The PDK used here is ASAP7 with modified .lib files: the timing, capacitance and power values were changed, while the .lef, .gds and wire RC files are unchanged. All results below are for the modified .lib, and differ from what the original PDK gives.

`src/rtl/mem_r_pkg.sv`:
```
// Shared constants and types for the memory-side WRAP read responder.
package mem_r_pkg;

    localparam int BEATS  = 8;
    localparam int LINE_W = 512;

    localparam logic [1:0] BURST_FIXED = 2'b00;
    localparam logic [1:0] BURST_INCR  = 2'b01;
    localparam logic [1:0] BURST_WRAP  = 2'b10;

    localparam logic [1:0] RESP_OKAY   = 2'b00;
    localparam logic [1:0] RESP_SLVERR = 2'b10;

    localparam logic [3:0] ARLEN_LINE  = 4'd7;
    localparam logic [2:0] ARSIZE_8B   = 3'd3;

    typedef enum logic [1:0] {
        IDLE  = 2'b00,
        FETCH = 2'b01,
        WAIT  = 2'b10,
        BURST = 2'b11
    } state_e;

    // Critical-word-first order: the 3-bit sum wraps inside the line.
    function automatic logic [2:0] wrap_idx(input logic [2:0] start, input logic [2:0] beat);
        return start + beat;
    endfunction

endpackage

```
`src/rtl/mem_wrap_read_responder_if.sv`:
```
// AXI AR/R channel bundle for the line refill responder.
// MEM_R_ID_EN adds the arid_i/rid_o pair.
interface mem_wrap_read_responder_if #(
    parameter int ADDR_W = 32,
    parameter int DATA_W = 64
);
    logic [ADDR_W-1:0] araddr_i;
    logic [3:0]        arlen_i;
    logic [2:0]        arsize_i;
    logic [1:0]        arburst_i;
    logic              arvalid_i;
    logic              arready_o;
    logic [DATA_W-1:0] rdata_o;
    logic [1:0]        rresp_o;
    logic              rlast_o;
    logic              rvalid_o;
    logic              rready_i;
`ifdef MEM_R_ID_EN
    logic [3:0]        arid_i;
    logic [3:0]        rid_o;

    modport master (output araddr_i, arlen_i, arsize_i, arburst_i, arvalid_i, rready_i, arid_i,
                    input  arready_o, rdata_o, rresp_o, rlast_o, rvalid_o, rid_o);
    modport slave  (input  araddr_i, arlen_i, arsize_i, arburst_i, arvalid_i, rready_i, arid_i,
                    output arready_o, rdata_o, rresp_o, rlast_o, rvalid_o, rid_o);
`else
    modport master (output araddr_i, arlen_i, arsize_i, arburst_i, arvalid_i, rready_i,
                    input  arready_o, rdata_o, rresp_o, rlast_o, rvalid_o);
    modport slave  (input  araddr_i, arlen_i, arsize_i, arburst_i, arvalid_i, rready_i,
                    output arready_o, rdata_o, rresp_o, rlast_o, rvalid_o);
`endif
endinterface

```
`src/rtl/mem_r_line_serializer.sv`:
```
// Holds one refill line and walks its words in wrap order, one per accepted beat.
module mem_r_line_serializer #(
    parameter int LINE_W = 512,
    parameter int DATA_W = 64
) (
    input  logic              clk,
    input  logic              rst_n,
    input  logic              load_i,
    input  logic [LINE_W-1:0] line_i,
    input  logic              advance_i,
    input  logic [2:0]        start_i,
    output logic [DATA_W-1:0] word_o,
    output logic              last_o
);
    import mem_r_pkg::*;

    localparam int NBEATS = LINE_W / DATA_W;

    logic [LINE_W-1:0] buf_q;
    logic [2:0]        beat_q;
    logic [2:0]        idx_s;

    // Line buffer capture and beat counter; loading a new line restarts the count.
    always_ff @(posedge clk) begin
        if (!rst_n) begin
            buf_q  <= '0;
            beat_q <= 3'd0;
        end else if (load_i) begin
            buf_q  <= line_i;
            beat_q <= 3'd0;
        end else if (advance_i) begin
            beat_q <= beat_q + 3'd1;
        end
    end

    assign idx_s  = wrap_idx(start_i, beat_q);
    assign word_o = buf_q[int'(idx_s)*DATA_W +: DATA_W];
    assign last_o = (beat_q == 3'(NBEATS - 1));

endmodule

```
`src/rtl/mem_wrap_read_responder.sv`:
```
// Refill-path responder: one AR at a time, line read, then an 8-beat WRAP burst.
// Optional MEM_R_ID_EN carries arid_i through to rid_o.
module mem_wrap_read_responder #(
    parameter int ADDR_W   = 32,
    parameter int DATA_W   = 64,
    parameter int LINE_W   = 512,
    parameter int INIT_LAT = 4
) (
    input  logic                    clk,
    input  logic                    rst_n,
    mem_wrap_read_responder_if.slave bus,
    output logic                    line_rden_o,
    output logic [ADDR_W-7:0]       line_raddr_o,
    input  logic [LINE_W-1:0]       line_rdata_i
);
    import mem_r_pkg::*;

    state_e            state_q, state_d;
    logic [7:0]        lat_q, lat_d;
    logic [2:0]        start_q;
    logic              err_q;
    logic              err_s;
    logic              capture_s;
    logic              load_s;
    logic              advance_s;
    logic              last_s;
    logic              burst_s;
    logic [DATA_W-1:0] word_s;
    logic              unused_addr_bits;

    assign err_s = (bus.arlen_i != ARLEN_LINE) || (bus.arsize_i != ARSIZE_8B) ||
                   (bus.arburst_i != BURST_WRAP);

    // Next-state logic for the request/fetch/wait/burst sequence.
    always_comb begin
        state_d   = state_q;
        lat_d     = lat_q;
        capture_s = 1'b0;
        load_s    = 1'b0;
        advance_s = 1'b0;
        case (state_q)
            IDLE: begin
                if (bus.arvalid_i) begin
                    capture_s = 1'b1;
                    state_d   = FETCH;
                end else begin
                    state_d   = IDLE;
                end
            end
            FETCH: begin
                load_s  = 1'b1;
                lat_d   = 8'(INIT_LAT);
                state_d = (INIT_LAT == 0) ? BURST : WAIT;
            end
            WAIT: begin
                if (lat_q <= 8'd1) begin
                    state_d = BURST;
                end else begin
                    lat_d   = lat_q - 8'd1;
                end
            end
            BURST: begin
                advance_s = bus.rready_i;
                if (bus.rready_i && last_s) begin
                    state_d = IDLE;
                end else begin
                    state_d = BURST;
                end
            end
            default: state_d = IDLE;
        endcase
    end

    // State, latency counter and AR capture registers.
    always_ff @(posedge clk) begin
        if (!rst_n) begin
            state_q <= IDLE;
            lat_q   <= 8'd0;
            start_q <= 3'd0;
            err_q   <= 1'b0;
        end else begin
            state_q <= state_d;
            lat_q   <= lat_d;
            if (capture_s) begin
                start_q <= bus.araddr_i[5:3];
                err_q   <= err_s;
            end
        end
    end

`ifdef MEM_R_ID_EN
    logic [3:0] id_q;

    // Request ID is held for every beat of the burst.
    always_ff @(posedge clk) begin
        if (!rst_n) begin
            id_q <= 4'd0;
        end else if (capture_s) begin
            id_q <= bus.arid_i;
        end
    end

    assign bus.rid_o = id_q;
`endif

    mem_r_line_serializer #(
        .LINE_W (LINE_W),
        .DATA_W (DATA_W)
    ) u_ser (
        .clk       (clk),
        .rst_n     (rst_n),
        .load_i    (load_s),
        .line_i    (line_rdata_i),
        .advance_i (advance_s),
        .start_i   (start_q),
        .word_o    (word_s),
        .last_o    (last_s)
    );

    // Error bursts still run 8 beats but carry zero data so no stale line leaks out.
    assign burst_s       = (state_q == BURST);
    assign bus.arready_o = (state_q == IDLE);
    assign bus.rvalid_o  = burst_s;
    assign bus.rdata_o   = (burst_s && !err_q) ? word_s : {DATA_W{1'b0}};
    assign bus.rresp_o   = (burst_s && err_q) ? RESP_SLVERR : RESP_OKAY;
    assign bus.rlast_o   = burst_s && last_s;
    assign line_rden_o   = capture_s;
    assign line_raddr_o  = capture_s ? bus.araddr_i[ADDR_W-1:6] : {(ADDR_W-6){1'b0}};

    assign unused_addr_bits = ^bus.araddr_i[2:0];

endmodule

```
`src/flat_wrapper.sv`:
```
// flat-port wrapper written by rule: the top's interface ports become plain ports
module mem_wrap_read_responder_flat import mem_r_pkg::*;
#(
    parameter int ADDR_W   = 32,
    parameter int DATA_W   = 64,
    parameter int LINE_W   = 512,
    parameter int INIT_LAT = 4
)
  (clk, rst_n, line_rden_o, line_raddr_o, line_rdata_i, bus_araddr_i, bus_arlen_i, bus_arsize_i, bus_arburst_i, bus_arvalid_i, bus_rready_i, bus_arready_o, bus_rdata_o, bus_rresp_o, bus_rlast_o, bus_rvalid_o);
  mem_wrap_read_responder_if #(.ADDR_W(ADDR_W), .DATA_W(DATA_W)) bus_i ();
  input  logic clk;
  input  logic rst_n;
  output logic line_rden_o;
  output logic [ADDR_W-7:0] line_raddr_o;
  input  logic [LINE_W-1:0] line_rdata_i;
  input wire logic [$bits(bus_i.araddr_i)-1:0] bus_araddr_i;
  input wire logic [$bits(bus_i.arlen_i)-1:0] bus_arlen_i;
  input wire logic [$bits(bus_i.arsize_i)-1:0] bus_arsize_i;
  input wire logic [$bits(bus_i.arburst_i)-1:0] bus_arburst_i;
  input wire logic [$bits(bus_i.arvalid_i)-1:0] bus_arvalid_i;
  input wire logic [$bits(bus_i.rready_i)-1:0] bus_rready_i;
  output wire logic [$bits(bus_i.arready_o)-1:0] bus_arready_o;
  output wire logic [$bits(bus_i.rdata_o)-1:0] bus_rdata_o;
  output wire logic [$bits(bus_i.rresp_o)-1:0] bus_rresp_o;
  output wire logic [$bits(bus_i.rlast_o)-1:0] bus_rlast_o;
  output wire logic [$bits(bus_i.rvalid_o)-1:0] bus_rvalid_o;
  assign bus_i.araddr_i = bus_araddr_i;
  assign bus_i.arlen_i = bus_arlen_i;
  assign bus_i.arsize_i = bus_arsize_i;
  assign bus_i.arburst_i = bus_arburst_i;
  assign bus_i.arvalid_i = bus_arvalid_i;
  assign bus_i.rready_i = bus_rready_i;
  assign bus_arready_o = bus_i.arready_o;
  assign bus_rdata_o = bus_i.rdata_o;
  assign bus_rresp_o = bus_i.rresp_o;
  assign bus_rlast_o = bus_i.rlast_o;
  assign bus_rvalid_o = bus_i.rvalid_o;
  mem_wrap_read_responder #(.ADDR_W(ADDR_W), .DATA_W(DATA_W), .LINE_W(LINE_W), .INIT_LAT(INIT_LAT)) u_core (.clk(clk), .rst_n(rst_n), .bus(bus_i), .line_rden_o(line_rden_o), .line_raddr_o(line_raddr_o), .line_rdata_i(line_rdata_i));
endmodule
```
`config.mk`:
```
export PLATFORM = asap7
export DESIGN_NAME = mem_wrap_read_responder_flat
export DESIGN_NICKNAME = d
export VERILOG_FILES = /design/src/rtl/mem_r_pkg.sv /design/src/rtl/mem_wrap_read_responder_if.sv /design/src/rtl/mem_r_line_serializer.sv /design/src/rtl/mem_wrap_read_responder.sv /design/src/flat_wrapper.sv
export SDC_FILE = /design/constraint.sdc
export NUM_CORES = 1
export LEC_CHECK = 0
export BC_NLDM_LIB_FILES = /design/modified/asap7sc7p5t_AO_RVT_FF_nldm_211120.lib /design/modified/asap7sc7p5t_INVBUF_RVT_FF_nldm_220122.lib /design/modified/asap7sc7p5t_OA_RVT_FF_nldm_211120.lib /design/modified/asap7sc7p5t_SIMPLE_RVT_FF_nldm_211120.lib /design/modified/asap7sc7p5t_SEQ_RVT_FF_nldm_220123.lib
export BUFFER_PORTS_ARGS = -buffer_cell BUFx2_ASAP7_75t_R
export CAP_MARGIN = 20
export CORE_MARGIN = 3
export CORE_UTILIZATION = 53
export CORNER = BC
export DETAILED_ROUTE_END_ITERATION = 10
export PLACE_DENSITY = 0.8
export SLEW_MARGIN = 20
export SYNTH_ARGS = -nofsm -noshare
export SYNTH_HDL_FRONTEND = slang
export SYNTH_SLANG_ARGS = --single-unit
```
`constraint.sdc`:
```
# times in ps, capacitances in fF
create_clock -name clk -period 410 [get_ports clk]
set_clock_uncertainty 15 [all_clocks]
set_input_delay 20.5 -clock clk [delete_from_list [all_inputs] [get_ports clk]]
set_output_delay 20.5 -clock clk [all_outputs]
set_load 0.5 [all_outputs]
```
`asap7_excerpts/config.mk`:
```
# Excerpt of asap7/config.mk
# A value set with ?= is a default, which the design's own settings replace.
export DONT_USE_CELLS          = *x1p*_ASAP7* *xp*_ASAP7*
export DONT_USE_CELLS          += SDF* ICG*
export IO_PLACER_H             ?= M4
export IO_PLACER_V             ?= M5
export MIN_ROUTING_LAYER       ?= M2
export MIN_CLK_ROUTING_LAYER   ?= M4
export MAX_ROUTING_LAYER       ?= M7
```
`asap7_excerpts/tech.lef`:
```
# Excerpt of asap7/lef/asap7_tech_1x_201209.lef
LAYER M1
  TYPE ROUTING ;
  DIRECTION VERTICAL ;
  PITCH 0.036 ;
  WIDTH 0.018 ;
END M1
LAYER M2
  TYPE ROUTING ;
  DIRECTION HORIZONTAL ;
  WIDTH 0.018 ;
  PITCH 0.045 0.036 ;
END M2
LAYER M3
  TYPE ROUTING ;
  DIRECTION VERTICAL ;
  PITCH 0.036 ;
  WIDTH 0.018 ;
END M3
LAYER M4
  TYPE ROUTING ;
  DIRECTION HORIZONTAL ;
  PITCH 0.048 ;
  WIDTH 0.024 ;
END M4
LAYER M5
  TYPE ROUTING ;
  DIRECTION VERTICAL ;
  PITCH 0.048 ;
  WIDTH 0.024 ;
END M5
LAYER M6
  TYPE ROUTING ;
  DIRECTION HORIZONTAL ;
  PITCH 0.064 ;
  WIDTH 0.032 ;
END M6
LAYER M7
  TYPE ROUTING ;
  DIRECTION VERTICAL ;
  PITCH 0.064 ;
  WIDTH 0.032 ;
  TYPE ROUTING ;
  DIRECTION VERTICAL ;
END M7
# Excerpt of asap7/lef/asap7sc7p5t_28_R_1x_220121a.lef
SITE asap7sc7p5t
  CLASS CORE ;
  SIZE 0.054 BY 0.270 ;
END asap7sc7p5t
```
`asap7_excerpts/setRC.tcl`:
```
# Excerpt of asap7/setRC.tcl
# kohm/um and fF/um, for estimates until the routed wires are extracted.
set_layer_rc -layer M2 -resistance 4.62311E-02 -capacitance 1.84542E-01
set_layer_rc -layer M3 -resistance 3.63251E-02 -capacitance 1.53955E-01
set_layer_rc -layer M4 -resistance 2.03083E-02 -capacitance 1.89434E-01
set_layer_rc -layer M5 -resistance 1.93005E-02 -capacitance 1.71593E-01
set_layer_rc -layer M6 -resistance 1.18619E-02 -capacitance 1.76146E-01
set_layer_rc -layer M7 -resistance 1.25311E-02 -capacitance 1.47030E-01
set_wire_rc -signal -resistance 3.23151E-02 -capacitance 1.73323E-01
set_wire_rc -clock -resistance 5.13971E-02 -capacitance 1.44549E-01
```
`asap7_excerpts/modified/cells.lib`:
```
/* Modified .lib (not the original ASAP7 values) */
/* Excerpt of the modified library that the flow read. Cells: for some kinds of gate, the type with
   the most total area after synthesis (run 1). Some cells of the worst setup path after synthesis
   (run 1) are included. Some of that path's arcs have their delay table, with only the index points
   near the path's slews and loads. Of an arc's conditions, only those that set its delay on the
   path are kept. The other tables are samples, cut to their first index points. Units and nominal
   conditions, the same in each file, are given once. Other cells, attributes and tables are
   omitted. */
/* /design/modified/asap7sc7p5t_AO_RVT_FF_nldm_211120.lib (modified) */
library (asap7sc7p5t_AO_RVT_FF_nldm_211120) {
  delay_model : table_lookup;
  capacitive_load_unit (1,ff);
  leakage_power_unit : "1pW";
  time_unit : "1ps";
  voltage_unit : "1V";
  nom_voltage : 0.77;
  lu_table_template (delay_template_7x7_x1) {
    variable_1 : input_net_transition;
    variable_2 : total_output_net_capacitance;
  }
  cell (AO21x1_ASAP7_75t_R) {
    area : 0.08748;
    leakage_power () {
      value : 35.2665;
    }
    pin (Y) {
      direction : output;
      function : "(A1 * A2) + (B)";
      timing () {
        related_pin : "A1";
        timing_sense : positive_unate;
        timing_type : combinational;
        cell_rise (delay_template_7x7_x1) {
          index_1 ("5, 10");
          index_2 ("0.72, 1.44, 2.88");
          values ( \
            "11.198, 13.2638, 16.9639", \
            "11.9953, 14.0645, 17.7597" \
          );
        }
      }
    }
    pin (A1) {
      direction : input;
      capacitance : 0.576607;
      rise_capacitance : 0.576607;
      fall_capacitance : 0.568785;
    }
    pin (A2) {
      direction : input;
      capacitance : 0.589781;
      rise_capacitance : 0.589781;
      fall_capacitance : 0.589621;
    }
    pin (B) {
      direction : input;
      capacitance : 0.590051;
      rise_capacitance : 0.582941;
      fall_capacitance : 0.590051;
    }
  }
}
/* /design/modified/asap7sc7p5t_INVBUF_RVT_FF_nldm_220122.lib (modified) */
library (asap7sc7p5t_INVBUF_RVT_FF_nldm_211120) {
  lu_table_template (delay_template_7x7_x1) {
    variable_1 : input_net_transition;
    variable_2 : total_output_net_capacitance;
  }
  cell (BUFx2_ASAP7_75t_R) {
    area : 0.0729;
    leakage_power () {
      value : 43.4893;
    }
    pin (Y) {
      direction : output;
      function : "A";
    }
    pin (A) {
      direction : input;
      capacitance : 0.490486;
      rise_capacitance : 0.490486;
      fall_capacitance : 0.4902;
    }
  }
  cell (BUFx6f_ASAP7_75t_R) {
    area : 0.1458;
    pin (Y) {
      direction : output;
      function : "A";
      timing () {
        related_pin : "A";
        timing_sense : positive_unate;
        timing_type : combinational;
        cell_fall (delay_template_7x7_x1) {
          index_1 ("10, 20, 40, 80");
          index_2 ("2.88, 5.76");
          values ( \
            "20.1813, 22.626", \
            "24.8253, 27.3079", \
            "31.4906, 34.1109", \
            "40.8399, 43.6893" \
          );
        }
      }
    }
    pin (A) {
      direction : input;
      capacitance : 1.13319;
      rise_capacitance : 1.13319;
      fall_capacitance : 1.13018;
    }
  }
  cell (INVx1_ASAP7_75t_R) {
    area : 0.04374;
    leakage_power () {
      value : 19.2436;
    }
    pin (Y) {
      direction : output;
      function : "!A";
      timing () {
        related_pin : "A";
        timing_sense : negative_unate;
        timing_type : combinational;
        cell_rise (delay_template_7x7_x1) {
          index_1 ("5, 10, 20");
          index_2 ("0.72, 1.44");
          values ( \
            "5.92027, 8.17137", \
            "7.60503, 10.0883", \
            "9.98929, 13.2878" \
          );
        }
      }
    }
    pin (A) {
      direction : input;
      capacitance : 0.738413;
      rise_capacitance : 0.738372;
      fall_capacitance : 0.738413;
    }
  }
}
/* /design/modified/asap7sc7p5t_OA_RVT_FF_nldm_211120.lib (modified) */
library (asap7sc7p5t_OA_RVT_FF_nldm_211120) {
  lu_table_template (delay_template_7x7_x1) {
    variable_1 : input_net_transition;
    variable_2 : total_output_net_capacitance;
  }
  power_lut_template (power_template_7x7_x1) {
    variable_1 : input_transition_time;
    variable_2 : total_output_net_capacitance;
  }
  cell (OA211x2_ASAP7_75t_R) {
    area : 0.11664;
    leakage_power () {
      value : 84.5999;
    }
    pin (Y) {
      direction : output;
      function : "(A1 * B * C) + (A2 * B * C)";
      timing () {
        related_pin : "A1";
        timing_sense : positive_unate;
        timing_type : combinational;
        cell_rise (delay_template_7x7_x1) {
          index_1 ("5, 10");
          index_2 ("1.44, 2.88");
          values ( \
            "32.5231, 37.3691", \
            "34.9082, 39.5934" \
          );
        }
      }
      internal_power () {
        related_pin : "C";
        when : "(!A1 * A2 * B)";
        rise_power (power_template_7x7_x1) {
          index_1 ("5, 10");
          index_2 ("1.44, 2.88");
          values ( \
            "0.386994, 0.39711", \
            "0.383405, 0.393179" \
          );
        }
      }
    }
    pin (A1) {
      direction : input;
      capacitance : 0.503284;
      rise_capacitance : 0.499074;
      fall_capacitance : 0.503284;
    }
    pin (A2) {
      direction : input;
      capacitance : 0.53049;
      rise_capacitance : 0.530162;
      fall_capacitance : 0.53049;
    }
    pin (B) {
      direction : input;
      capacitance : 0.406426;
      rise_capacitance : 0.406426;
      fall_capacitance : 0.400171;
    }
    pin (C) {
      direction : input;
      capacitance : 0.415953;
      rise_capacitance : 0.415953;
      fall_capacitance : 0.408402;
    }
  }
}
/* /design/modified/asap7sc7p5t_SIMPLE_RVT_FF_nldm_211120.lib (modified) */
library (asap7sc7p5t_SIMPLE_RVT_FF_nldm_250407) {
  lu_table_template (delay_template_7x7) {
    variable_1 : input_net_transition;
    variable_2 : total_output_net_capacitance;
  }
  power_lut_template (power_template_7x7) {
    variable_1 : input_transition_time;
    variable_2 : total_output_net_capacitance;
  }
  cell (AND3x1_ASAP7_75t_R) {
    area : 0.08748;
    cell_leakage_power : 46.4273;
    leakage_power () {
      value : 46.4273;
    }
    pin (Y) {
      direction : output;
      function : "(A * B * C)";
      timing () {
        related_pin : "A";
        timing_sense : positive_unate;
        timing_type : combinational;
        cell_rise (delay_template_7x7) {
          index_1 ("5, 10");
          index_2 ("0.72, 1.44, 2.88");
          values ( \
            "25.0137, 29.079, 36.0209", \
            "27.0078, 31.0506, 37.9816" \
          );
        }
      }
    }
    pin (A) {
      direction : input;
      capacitance : 0.731721;
      rise_capacitance : 0.730713;
      fall_capacitance : 0.731721;
    }
    pin (B) {
      direction : input;
      capacitance : 0.685941;
      rise_capacitance : 0.685941;
      fall_capacitance : 0.673429;
    }
    pin (C) {
      direction : input;
      capacitance : 0.722867;
      rise_capacitance : 0.722867;
      fall_capacitance : 0.709495;
    }
  }
  cell (FAx1_ASAP7_75t_R) {
    area : 0.20412;
    cell_leakage_power : 77.0779;
    leakage_power () {
      value : 77.0779;
    }
    pin (CON) {
      direction : output;
      function : "(!A * !B) + (!A * !CI) + (!B * !CI)";
      timing () {
        related_pin : "CI";
        timing_sense : negative_unate;
        timing_type : combinational;
        when : "(!A * B)";
        cell_rise (delay_template_7x7) {
          index_1 ("10, 20");
          index_2 ("0.72, 1.44, 2.88");
          values ( \
            "14.1552, 17.8671, 25.1114", \
            "17.0828, 20.7781, 28.0299" \
          );
        }
      }
    }
    pin (SN) {
      direction : output;
      function : "(A * B * !CI) + (A * !B * CI) + (!A * B * CI) + (!A * !B * !CI)";
    }
    pin (A) {
      direction : input;
      capacitance : 1.90025;
      rise_capacitance : 1.90025;
      fall_capacitance : 1.8985;
    }
    pin (B) {
      direction : input;
      capacitance : 2.08504;
      rise_capacitance : 2.082;
      fall_capacitance : 2.08504;
    }
    pin (CI) {
      direction : input;
      capacitance : 1.5357;
      rise_capacitance : 1.53361;
      fall_capacitance : 1.5357;
    }
  }
  cell (NAND2x1_ASAP7_75t_R) {
    area : 0.08748;
    cell_leakage_power : 59.1485;
    leakage_power () {
      value : 59.1485;
    }
    pin (Y) {
      direction : output;
      function : "(!A) + (!B)";
      timing () {
        related_pin : "A";
        timing_sense : negative_unate;
        timing_type : combinational;
        cell_rise (delay_template_7x7) {
          index_1 ("5, 10, 20");
          index_2 ("0.72, 1.44");
          values ( \
            "12.8732, 16.197", \
            "15.594, 18.9376", \
            "20.4085, 24.3869" \
          );
        }
      }
      internal_power () {
        related_pin : "B";
        rise_power (power_template_7x7) {
          index_1 ("5, 10, 20");
          index_2 ("0.72, 1.44, 2.88");
          values ( \
            "0.261582, 0.285994, 0.30833", \
            "0.238578, 0.259758, 0.284393", \
            "0.230446, 0.243116, 0.260114" \
          );
        }
      }
    }
    pin (A) {
      direction : input;
      capacitance : 1.25162;
      rise_capacitance : 1.25162;
      fall_capacitance : 1.21256;
    }
    pin (B) {
      direction : input;
      capacitance : 1.25344;
      rise_capacitance : 1.25157;
      fall_capacitance : 1.25344;
    }
  }
  cell (NOR2x1_ASAP7_75t_R) {
    area : 0.08748;
    cell_leakage_power : 24.7714;
    leakage_power () {
      value : 24.7714;
    }
    pin (Y) {
      direction : output;
      function : "(!A * !B)";
      timing () {
        related_pin : "A";
        timing_sense : negative_unate;
        timing_type : combinational;
        cell_rise (delay_template_7x7) {
          index_1 ("5, 10, 20");
          index_2 ("0.72, 1.44");
          values ( \
            "7.41358, 9.47765", \
            "8.74522, 10.8752", \
            "10.4608, 13.0003" \
          );
        }
      }
    }
    pin (A) {
      direction : input;
      capacitance : 1.22017;
      rise_capacitance : 1.17908;
      fall_capacitance : 1.22017;
    }
    pin (B) {
      direction : input;
      capacitance : 1.23669;
      rise_capacitance : 1.23669;
      fall_capacitance : 1.2345;
    }
  }
  cell (OR5x1_ASAP7_75t_R) {
    area : 0.11664;
    cell_leakage_power : 24.2007;
    leakage_power () {
      value : 24.2007;
    }
    pin (Y) {
      direction : output;
      function : "(A) + (B) + (C) + (D) + (E)";
      timing () {
        related_pin : "A";
        timing_sense : positive_unate;
        timing_type : combinational;
        cell_fall (delay_template_7x7) {
          index_1 ("10, 20, 40, 80");
          index_2 ("0.72, 1.44");
          values ( \
            "31.7588, 35.6725", \
            "34.8458, 38.7585", \
            "40.9898, 44.9729", \
            "50.2192, 54.0858" \
          );
        }
      }
    }
    pin (A) {
      direction : input;
      capacitance : 0.555993;
      rise_capacitance : 0.555993;
      fall_capacitance : 0.554127;
    }
    pin (B) {
      direction : input;
      capacitance : 0.512028;
      rise_capacitance : 0.500862;
      fall_capacitance : 0.512028;
    }
    pin (C) {
      direction : input;
      capacitance : 0.510065;
      rise_capacitance : 0.498356;
      fall_capacitance : 0.510065;
    }
    pin (D) {
      direction : input;
      capacitance : 0.510462;
      rise_capacitance : 0.497845;
      fall_capacitance : 0.510462;
    }
    pin (E) {
      direction : input;
      capacitance : 0.550416;
      rise_capacitance : 0.536995;
      fall_capacitance : 0.550416;
    }
  }
  cell (TIELOx1_ASAP7_75t_R) {
    area : 0.04374;
    cell_leakage_power : 1.14819;
    leakage_power () {
      value : 1.14819;
    }
    pin (L) {
      direction : output;
      function : "0";
    }
  }
  cell (XNOR2x1_ASAP7_75t_R) {
    area : 0.17496;
    pin (Y) {
      direction : output;
      function : "(A * B) + (!A * !B)";
      timing () {
        related_pin : "B";
        timing_sense : positive_unate;
        timing_type : combinational;
        when : "A";
        cell_rise (delay_template_7x7) {
          index_1 ("5, 10, 20");
          index_2 ("1.44, 2.88");
          values ( \
            "26.6483, 30.797", \
            "28.2046, 32.3598", \
            "31.1406, 35.3286" \
          );
        }
      }
    }
    pin (A) {
      direction : input;
      capacitance : 1.42904;
      rise_capacitance : 1.39109;
      fall_capacitance : 1.42904;
    }
    pin (B) {
      direction : input;
      capacitance : 1.44435;
      rise_capacitance : 1.43221;
      fall_capacitance : 1.44435;
    }
  }
  cell (XNOR2x2_ASAP7_75t_R) {
    area : 0.16038;
    cell_leakage_power : 111.143;
    leakage_power () {
      value : 111.143;
    }
    pin (Y) {
      direction : output;
      function : "(A * B) + (!A * !B)";
    }
    pin (A) {
      direction : input;
      capacitance : 0.919904;
      rise_capacitance : 0.914455;
      fall_capacitance : 0.919904;
    }
    pin (B) {
      direction : input;
      capacitance : 0.862189;
      rise_capacitance : 0.862189;
      fall_capacitance : 0.780484;
    }
  }
}
/* /design/modified/asap7sc7p5t_SEQ_RVT_FF_nldm_220123.lib (modified) */
library (asap7sc7p5t_SEQ_RVT_FF_nldm_220123) {
  lu_table_template (delay_template_7x7) {
    variable_1 : input_net_transition;
    variable_2 : total_output_net_capacitance;
  }
  power_lut_template (passive_power_template_7x1) {
    variable_1 : input_transition_time;
  }
  cell (DFFHQNx1_ASAP7_75t_R) {
    area : 0.2916;
    leakage_power () {
      value : 131.107;
    }
    pin (QN) {
      direction : output;
      function : "IQN";
      timing () {
        related_pin : "CLK";
        timing_sense : non_unate;
        timing_type : rising_edge;
        cell_fall (delay_template_7x7) {
          index_1 ("5, 10");
          index_2 ("0.72, 1.44");
          values ( \
            "48.3315, 53.6835", \
            "50.619, 55.9757" \
          );
        }
      }
    }
    pin (CLK) {
      direction : input;
      capacitance : 0.475029;
      rise_capacitance : 0.470879;
      fall_capacitance : 0.475029;
      internal_power () {
        when : "(!D * !QN)";
        fall_power (passive_power_template_7x1) {
          index_1 ("5, 10, 20");
          values ( \
            "0.970818, 0.962981, 0.956007" \
          );
        }
      }
    }
    pin (D) {
      direction : input;
      capacitance : 0.565429;
      rise_capacitance : 0.565429;
      fall_capacitance : 0.563523;
    }
    ff (IQN,IQNN) {
      clocked_on : "CLK";
      next_state : "!D";
    }
  }
}
```
# results with the modified .lib
### Cells and area after synthesis (run 1), for the excerpt's cell types

Instances and area:

| cell | number | area of all instances (um^2) |
|---|---|---|
| DFFHQNx1 | 529 | 154.256 |
| OA211x2 | 520 | 60.653 |
| NAND2x1 | 581 | 50.826 |
| AND3x1 | 521 | 45.577 |
| BUFx2 | 272 | 19.829 |
| OR5x1 | 131 | 15.280 |
| BUFx6f | 6 | 0.875 |
| INVx1 | 15 | 0.656 |
| XNOR2x2 | 4 | 0.642 |
| NOR2x1 | 4 | 0.350 |
| FAx1 | 1 | 0.204 |
| AO21x1 | 2 | 0.175 |
| XNOR2x1 | 1 | 0.175 |
| TIELOx1 | 1 | 0.044 |
| types not in the excerpt (13) | 83 | 8.106 |
| all cells | 2671 | 357.647 |

### Cell delays on the worst setup path before layout (run 1)

No wires, ideal clock.

| start of the path | value |
|---|---|
| kind | reg2out |
| clock arrival at the launching flip-flop | 0.0 ps |

Arc by arc:

| cell | pins | edge in and out | input transition (ps) | load capacitance (fF) | cell delay (ps) |
|---|---|---|---|---|---|
| DFFHQNx1 | CLK -> QN | rise -> fall | 0.0 | 1.13 | 49.1 |
| BUFx6f | A -> Y | fall -> fall | 23.1 | 4.61 | 27.4 |
| OR2x2 | B -> Y | fall -> fall | 11.8 | 1.54 | 22.7 |
| FAx1 | CI -> CON | fall -> rise | 11.1 | 0.92 | 15.5 |
| XOR2x2 | B -> Y | rise -> rise | 31.4 | 1.43 | 52.2 |
| XNOR2x1 | B -> Y | rise -> rise | 15.8 | 2.15 | 32.0 |
| NAND3x1 | C -> Y | rise -> fall | 41.9 | 5.16 | 33.5 |
| BUFx2 | A -> Y | fall -> fall | 56.1 | 5.54 | 47.8 |
| OR5x1 | A -> Y | fall -> fall | 27.4 | 1.21 | 39.8 |
| NAND2x1 | A -> Y | fall -> rise | 17.4 | 0.50 | 18.0 |

| at the end point | value |
|---|---|
| arrival time | 337.9 ps |
| required time | 374.5 ps |
| path slack | 36.6 ps |

# results with the modified .lib
==> results.py, run 1 <==
metrics = {
    "status": {
        "status": "finished with violations",
        "violations": "hold timing, setup timing",
    },
    "power_and_ir_drop": {
        "p_leak_nw": 240,
        "irDropWorstVdd_mv": 11.1,
        "total_power_w": 0.0125,
        "p_per_area_nw_per_um2": 23400,
    },
    "synth": {
        "synth_simple_gate_area_frac": 0.325,
        "synth_xor_area_frac": 0.00363,
        "ys_warn_count": 1,
        "seq_area_frac_synth": 0.431,
        "synth_compound_area_frac": 0.172,
        "syn_avg_cell_area_sq_um": 0.134,
        "syn_nets": 3229,
        "synth_seq_cells": 529,
        "synthAdderAreaFrac": 0.000571,
        "yosysUniqueCellTypes": 27,
        "synth_area_sq_um": 358,
        "syn_inst": 2671,
        "synth_comb_area_leader": "simple AND/OR/NAND/NOR gates",
    },
    "die": {
        "die_h_um": 32.0,
        "initial_core_util": 0.538,
        "die_x_um": 32.0,
        "die_area_sq_um": 1020,
        "core_region_area_sq_um": 665,
        "core.rowCount": 95,
        "num_io_pins": 653,
    },
    "cells_and_area": {
        "nets": 5285,
        "fillers": 1941,
        "layout_common_cells": "BUFx2 (2099), NAND2x1 (580), DFFHQNx1 (528), AND3x1 (521), OA211x2 (520)",
        "syn_to_final_growth_pct": 49.6,
        "drive_gt1_frac": 0.622,
        "n_antenna_cell": 0,
        "mostFrequentLayoutCell": "BUFx2",
    },
    "clock_tree": {
        "clk_pin_slew_ps": 23,
        "cts_buffer_depth": 3,
        "cts_num_sinks": 529,
        "cts_tree": "done",
        "clock_latency_ps": 117,
        "htreeDepth": 1,
        "clock_tree.root_cell": "BUFx8",
        "cts-buffers-inserted": 31,
    },
    "timing": {
        "fmax_mhz": 1750,
        "worst_slack_ps": -162,
        "min_period_ps": 572,
        "worst_pin_slew_ps": 229,
        "finalMaxSlewViolations": 0,
        "worst_hold_slack_ps": -41.7,
        "hold_viol": 454,
        "max-slew-margin-rel": 0.285,
        "rsz0062_at_grt": "true",
        "finalCritPeriodShare": 1.40,
        "setup_violations": 106,
    },
    "critical_path": {
        "crit_required_ps": 375,
        "endpoint_kind": "primary output",
        "critPathKind": "register to primary output",
        "startpoint_type": "register",
        "regToRegSetupSlack_ps": -14,
        "rr_startpoint": "u_core.state_q[1]",
        "reg2regPathDepth": 6,
        "path_max_fanout": 36,
        "rr_endpoint": "u_core.u_ser.buf_q[193]",
        "crit_arrival_ps": 537,
    },
    "routing": {
        "m3_length_um": 7800,
        "drt-initial-drc-count": 1252,
        "routed_wl_um": 16200,
        "wl_m4_um": 2930,
        "drt-m2-wl_um": 4040,
        "firstDrtPassIters": 5,
        "ant_nets": 0,
        "vias": 40300,
        "via_per_inst": 8.08,
        "wire_per_inst_um": 3.26,
        "drc": 0,
    },
    "global_routing": {
        "grt_pass1_vias": 30500,
        "track_usage": 0.139,
        "grt_pass1_wl_um": 18100,
        "grt_max_degree": 104,
        "grt-ovfl-total": 0,
    },
    "placed_design": {
        "place_ws_ps": -27.9,
        "io_buffers": 648,
        "dp_hpwl_um": 8460,
        "gp_congestion": 0.630,
    },
    "worst_hold_path": {
        "hold_class": "primary input to register",
        "min_to": "u_core.u_ser.buf_q[84]",
        "whs_path_depth": 4,
        "worstHoldStart": "line_rdata_i[84]",
    },
    "job": {
        "maxCapViolCount": 0,
    },
}
-- power by group --
part / internal (W) / switching, W / total, W / leakage [nW]
sequential: 0.00426 / 0.000647 / 0.00490 / 74.9
clock: 0.00107 / 0.000702 / 0.00177 / 5.89
combinational: 0.00344 / 0.00239 / 0.00583 / 159
-- through the flow --
step	hold WS [ps]	cell area (sq um)	instances	TNS [ps]	utilization
global placement	44.1	403	3378	-987	0.607
global route	-48.5	535	4987	-10708	0.805
floorplan	21.8	358	2671	0	-
detailed placement	44.3	403	3378	-1161	0.607
finish	-41.7	535	4987	-9597	0.805
CTS	-84.7	470	4144	-7807	0.707
-- worst max-delay path, stage by stage (launching register included) --
cell	delay, ps
DFFHQNx1	62
OR2x2	28
FAx1	17
XOR2x2	48
XNOR2x1	35
OR4x2	49
BUFx12f	29
OR5x1	67
NAND2x1	30
BUFx3	27
-- sequential cells by signal, summed over array words and instances (netlist names) --
signal,cells
u_core.u_ser.buf_q,512
u_core.err_q,1
u_core.lat_q,8
u_core.u_ser.beat_q,3
u_core.start_q,3
u_core.state_q,2
-- cell usage after synthesis, drive strengths merged --
cell,number,area share
AND4,7,0.0020
AOI211,1,0.00049
AND3,521,0.13
AND2,30,0.0073
OA211,520,0.17
XOR2,3,0.0013
NAND2,582,0.14
OR4,2,0.00057
NAND3,2,0.00090
NOR2,4,0.00098
INV,16,0.0020
FA,1,0.00057
OR3,1,0.00024
OR5,131,0.043
XNOR2,5,0.0023
DFFHQN,529,0.43
BUF,304,0.065
OA21,6,0.0017
AO21,2,0.00049
OR2,3,0.00073
TIELO,1,0.00012
-- cells by family (layout without fill, tap and decap cells) --
group | count (synthesis) | after routing
adder cells (fa/ha/maj) | 1 | 1
AND/OR/NAND/NOR | 1283 | 1283
AO/OA/AOI/OAI | 529 | 529
XOR/XNOR | 8 | 8
other | 1 | 1
flip-flops | 529 | 529
buffers and inverters | 320 | 2398
-- metal layers --
layer / track usage / up-vias / share of wire
M4: 0.0755 / 953 / 0.18
M7: 0.000917 / - / 0.00043
M5: 0.0808 / 16 / 0.089
M1: - / 13800 / -
M3: 0.258 / 5328 / 0.48
M2: 0.272 / 20200 / 0.25
M6: 0 / 4 / 0.00025
-- what timing repair did --
item	4_1_cts	5_1_grt
hold buffers	693	832
resized for setup	84	86
pin swaps	24	79
endpoints found under the hold margin	521	521
setup endpoints to repair	91	92
setup buffers	11	8
cloned	7	4
-- layout make-up --
class / instances / area, sq um / share of cell area
repair inverters: 3 / 0.306 / 0.000572
tie cells: 1 / 0.0437 / 0.0000817
multi-input cells: 1821 / 181 / 0.338
inverters: 16 / 0.831 / 0.00155
repair buffers: 2324 / 180 / 0.336
clock inverters: 15 / 1.33 / 0.00248
well taps: 238 / 6.94 / 0.0130
flip-flops and latches: 529 / 154 / 0.288
clock buffers: 40 / 10.9 / 0.0204
-- worst max-delay path by stage --
stage	start	endpoint	depth (start not counted)
after CTS	u_core.u_ser.beat_q[0]	bus_rdata_o[18]	9
after global placement	u_core.u_ser.beat_q[0]	bus_rdata_o[9]	8
after floorplan	u_core.u_ser.beat_q[0]	bus_rdata_o[10]	9
after detailed placement	u_core.u_ser.beat_q[0]	bus_rdata_o[9]	8
after global routing	u_core.start_q[0]	bus_rdata_o[18]	9
final	u_core.start_q[0]	bus_rdata_o[18]	9
Power figures use the tool's default switching activity.
==> inputs of run 2 (changes only) <==
--- a/config.mk
+++ b/config.mk
@@ -8,11 +8,11 @@
 export BC_NLDM_LIB_FILES = /design/modified/asap7sc7p5t_AO_RVT_FF_nldm_211120.lib /design/modified/asap7sc7p5t_INVBUF_RVT_FF_nldm_220122.lib /design/modified/asap7sc7p5t_OA_RVT_FF_nldm_211120.lib /design/modified/asap7sc7p5t_SIMPLE_RVT_FF_nldm_211120.lib /design/modified/asap7sc7p5t_SEQ_RVT_FF_nldm_220123.lib
 export BUFFER_PORTS_ARGS = -buffer_cell BUFx2_ASAP7_75t_R
 export CAP_MARGIN = 20
-export CORE_MARGIN = 3
 export CORE_UTILIZATION = 53
 export CORNER = BC
 export DETAILED_ROUTE_END_ITERATION = 10
 export PLACE_DENSITY = 0.8
+export SETUP_SLACK_MARGIN = 15.0
 export SLEW_MARGIN = 20
 export SYNTH_ARGS = -nofsm -noshare
 export SYNTH_HDL_FRONTEND = slang
==> constraint.sdc (replaced) <==
# times in ps, capacitances in fF
create_clock -name clk -period 641 [get_ports clk]
set_clock_uncertainty 15 [all_clocks]
set_input_delay 32.05 -clock clk [delete_from_list [all_inputs] [get_ports clk]]
set_output_delay 32.05 -clock clk [all_outputs]
set_load 0.5 [all_outputs]
# results with the modified .lib
==> results.py, run 2 (same netlist as run 1, synthesis figures left out) <==
metrics = {
    "placed_design": {
        "io_buffers": 648,
        "place_area_sq_um": 398,
        "place_ws_ps": 131,
        "gp_congestion": 0.609,
        "dp_hpwl_um": 6630,
    },
    "critical_path": {
        "reg2regPathDepth": 5,
        "cp_slowest_cell": "DFFHQNx2",
        "crit_end": "bus_rdata_o[42]",
        "slowest_delay_ps": 81,
        "path_buf_inv": 4,
        "endpoint_kind": "primary output",
        "path_max_fanout": 76,
        "cp-startpoint": "u_core.start_q[0]",
        "crit_chain": "OR2x2 > FAx1 > BUFx3 > BUFx6f > BUFx12f > AND3x1 > OR5x1 > NAND2x1 > BUFx2",
        "path_depth": 9,
        "startpoint_type": "register",
        "crit_family": "simple AND/OR/NAND/NOR gates",
        "rr_endpoint": "u_core.u_ser.buf_q[320]",
        "critPathKind": "register to primary output",
        "crit_required_ps": 594,
        "regToRegSetupSlack_ps": 135,
        "rr_startpoint": "u_core.state_q[1]",
        "crit_arrival_ps": 590,
    },
    "power_and_ir_drop": {
        "p_leak_nw": 231,
        "p_per_area_nw_per_um2": 15400,
        "irDropWorstVdd_mv": 6.88,
    },
    "global_routing": {
        "grt_pass1_wl_um": 16400,
        "grt_pass1_vias": 30400,
        "grt_max_degree": 170,
        "grt-ovfl-total": 0,
        "track_usage": 0.160,
    },
    "routing": {
        "firstDrtPassIters": 5,
        "drt-initial-drc-count": 1218,
        "via_per_inst": 7.83,
        "drc": 0,
        "wire_per_inst_um": 2.74,
        "vias": 38300,
        "routed_wl_um": 13400,
        "ant_nets": 0,
    },
    "die": {
        "core.rowCount": 95,
        "die_area_sq_um": 783,
        "core_region_area_sq_um": 665,
        "die_h_um": 28.0,
        "num_io_pins": 653,
        "initial_core_util": 0.538,
        "die_x_um": 28.0,
    },
    "cells_and_area": {
        "finish.instance_area_sq_um": 522,
        "nets": 5196,
        "regArea_sq_um": 154,
        "top_register": "u_core.u_ser.buf_q",
        "drive_gt1_frac": 0.615,
        "largest_register_ffs": 512,
        "mostFrequentLayoutCell": "BUFx2",
        "reg_top3": "u_core.u_ser.buf_q: 512 flops, u_core.lat_q: 8 flops",
        "syn_to_final_growth_pct": 46.1,
        "layout_common_cells": "BUFx2 (2147), NAND2x1 (581), DFFHQNx1 (527), AND3x1 (521), OA211x2 (520)",
        "fillers": 2146,
        "multi_input_area_sq_um": 180,
        "n_antenna_cell": 0,
    },
    "clock_tree": {
        "htreeDepth": 1,
        "clock_latency_ps": 116,
        "clk_pin_slew_ps": 21,
        "cts-buffers-inserted": 30,
        "cts_buffer_depth": 3,
        "cts_num_sinks": 529,
        "cts_tree": "done",
        "clock_tree.root_cell": "BUFx8",
    },
    "job": {
        "maxCapViolCount": 0,
    },
    "worst_hold_path": {
        "hold_class": "primary input to register",
        "whs_path_depth": 2,
    },
    "timing": {
        "finalMaxSlewViolations": 0,
        "max-slew-margin-rel": 0.262,
        "worst_hold_slack_ps": -64.7,
        "worst_pin_slew_ps": 236,
        "fmax_mhz": 1570,
        "hold_viol": 506,
        "rsz0062_at_grt": "false",
        "setup_violations": 0,
        "finalCritPeriodShare": 0.994,
        "worst_slack_ps": 3.78,
        "min_period_ps": 637,
        "finalSetupTns_ps": 0,
    },
    "status": {
        "status": "finished with violations",
        "violations": "hold timing",
    },
}
-- run 2: cell types whose count changed in the layout (fill, tap and decap cells not counted), moves of 8 or more --
| cell | change |
|---|---|
| BUFx2 | +48 |
| BUFx6f | -51 |
| BUFx12f | -8 |
| BUFx3 | -82 |
| AND2x4 | -20 |
| AND2x2 | +20 |
-- run 2: worst min path at each step --
stage	start	to	slack [ps]
6_report	line_rdata_i[482]	u_core.u_ser.buf_q[482]	-65
5_1_grt	line_rdata_i[482]	u_core.u_ser.buf_q[482]	-72
4_1_cts	line_rdata_i[374]	u_core.u_ser.buf_q[374]	-73
3_5_place_dp	u_core.lat_q[7]	u_core.lat_q[7]	51
3_3_place_gp	u_core.lat_q[7]	u_core.lat_q[7]	48
2_1_floorplan	bus_rready_i	u_core.u_ser.beat_q[0]	33
-- run 2: what timing repair did --
action,4_1_cts,5_1_grt
endpoints found under the setup margin,37,53
cloned,0,2
hold endpoints to repair,520,520
pin swaps,0,14
setup buffers,1,3
gates resized for setup,5,15
hold buffers,681,817
-- run 2: per-layer routing --
metal,up-vias,wire (um),GRT usage
M6,6,5,0
M7,-,17,0
M5,12,872,0.0575
M4,758,2090,0.0524
M1,13600,-,-
M2,19300,3630,0.345
M3,4594,6790,0.324
-- run 2: report_power, final --
part	leakage, nW	switching [W]	internal [W]	total [W]
combinational	150	0.00148	0.00226	0.00374
clock	6.20	0.000452	0.000714	0.00117
sequential	74.9	0.000396	0.00272	0.00312
-- run 2: cell type report --
type	count	area share
multi-input cells	1822	0.344
repair buffers	2238	0.321
flip-flops and latches	529	0.295
clock buffers	39	0.0217
well taps	238	0.0133
clock inverters	17	0.00296
inverters	16	0.00145
tie cells	1	0.0000837
-- run 2: stage by stage --
| stage | std cells | hold slack [ps] | utilization | total power [W] |
|---|---|---|---|---|
| 6_report | 4900 | -64.7 | 0.786 | 0.00802 |
| 4_1_cts | 4076 | -72.7 | 0.693 | 0.00739 |
| 5_1_grt | 4900 | -72.4 | 0.786 | 0.00814 |
| 2_1_floorplan | 2671 | 33.4 | - | 0.00565 |
| 3_3_place_gp | 3338 | 48.4 | 0.599 | 0.00595 |
| 3_5_place_dp | 3338 | 50.7 | 0.599 | 0.00599 |
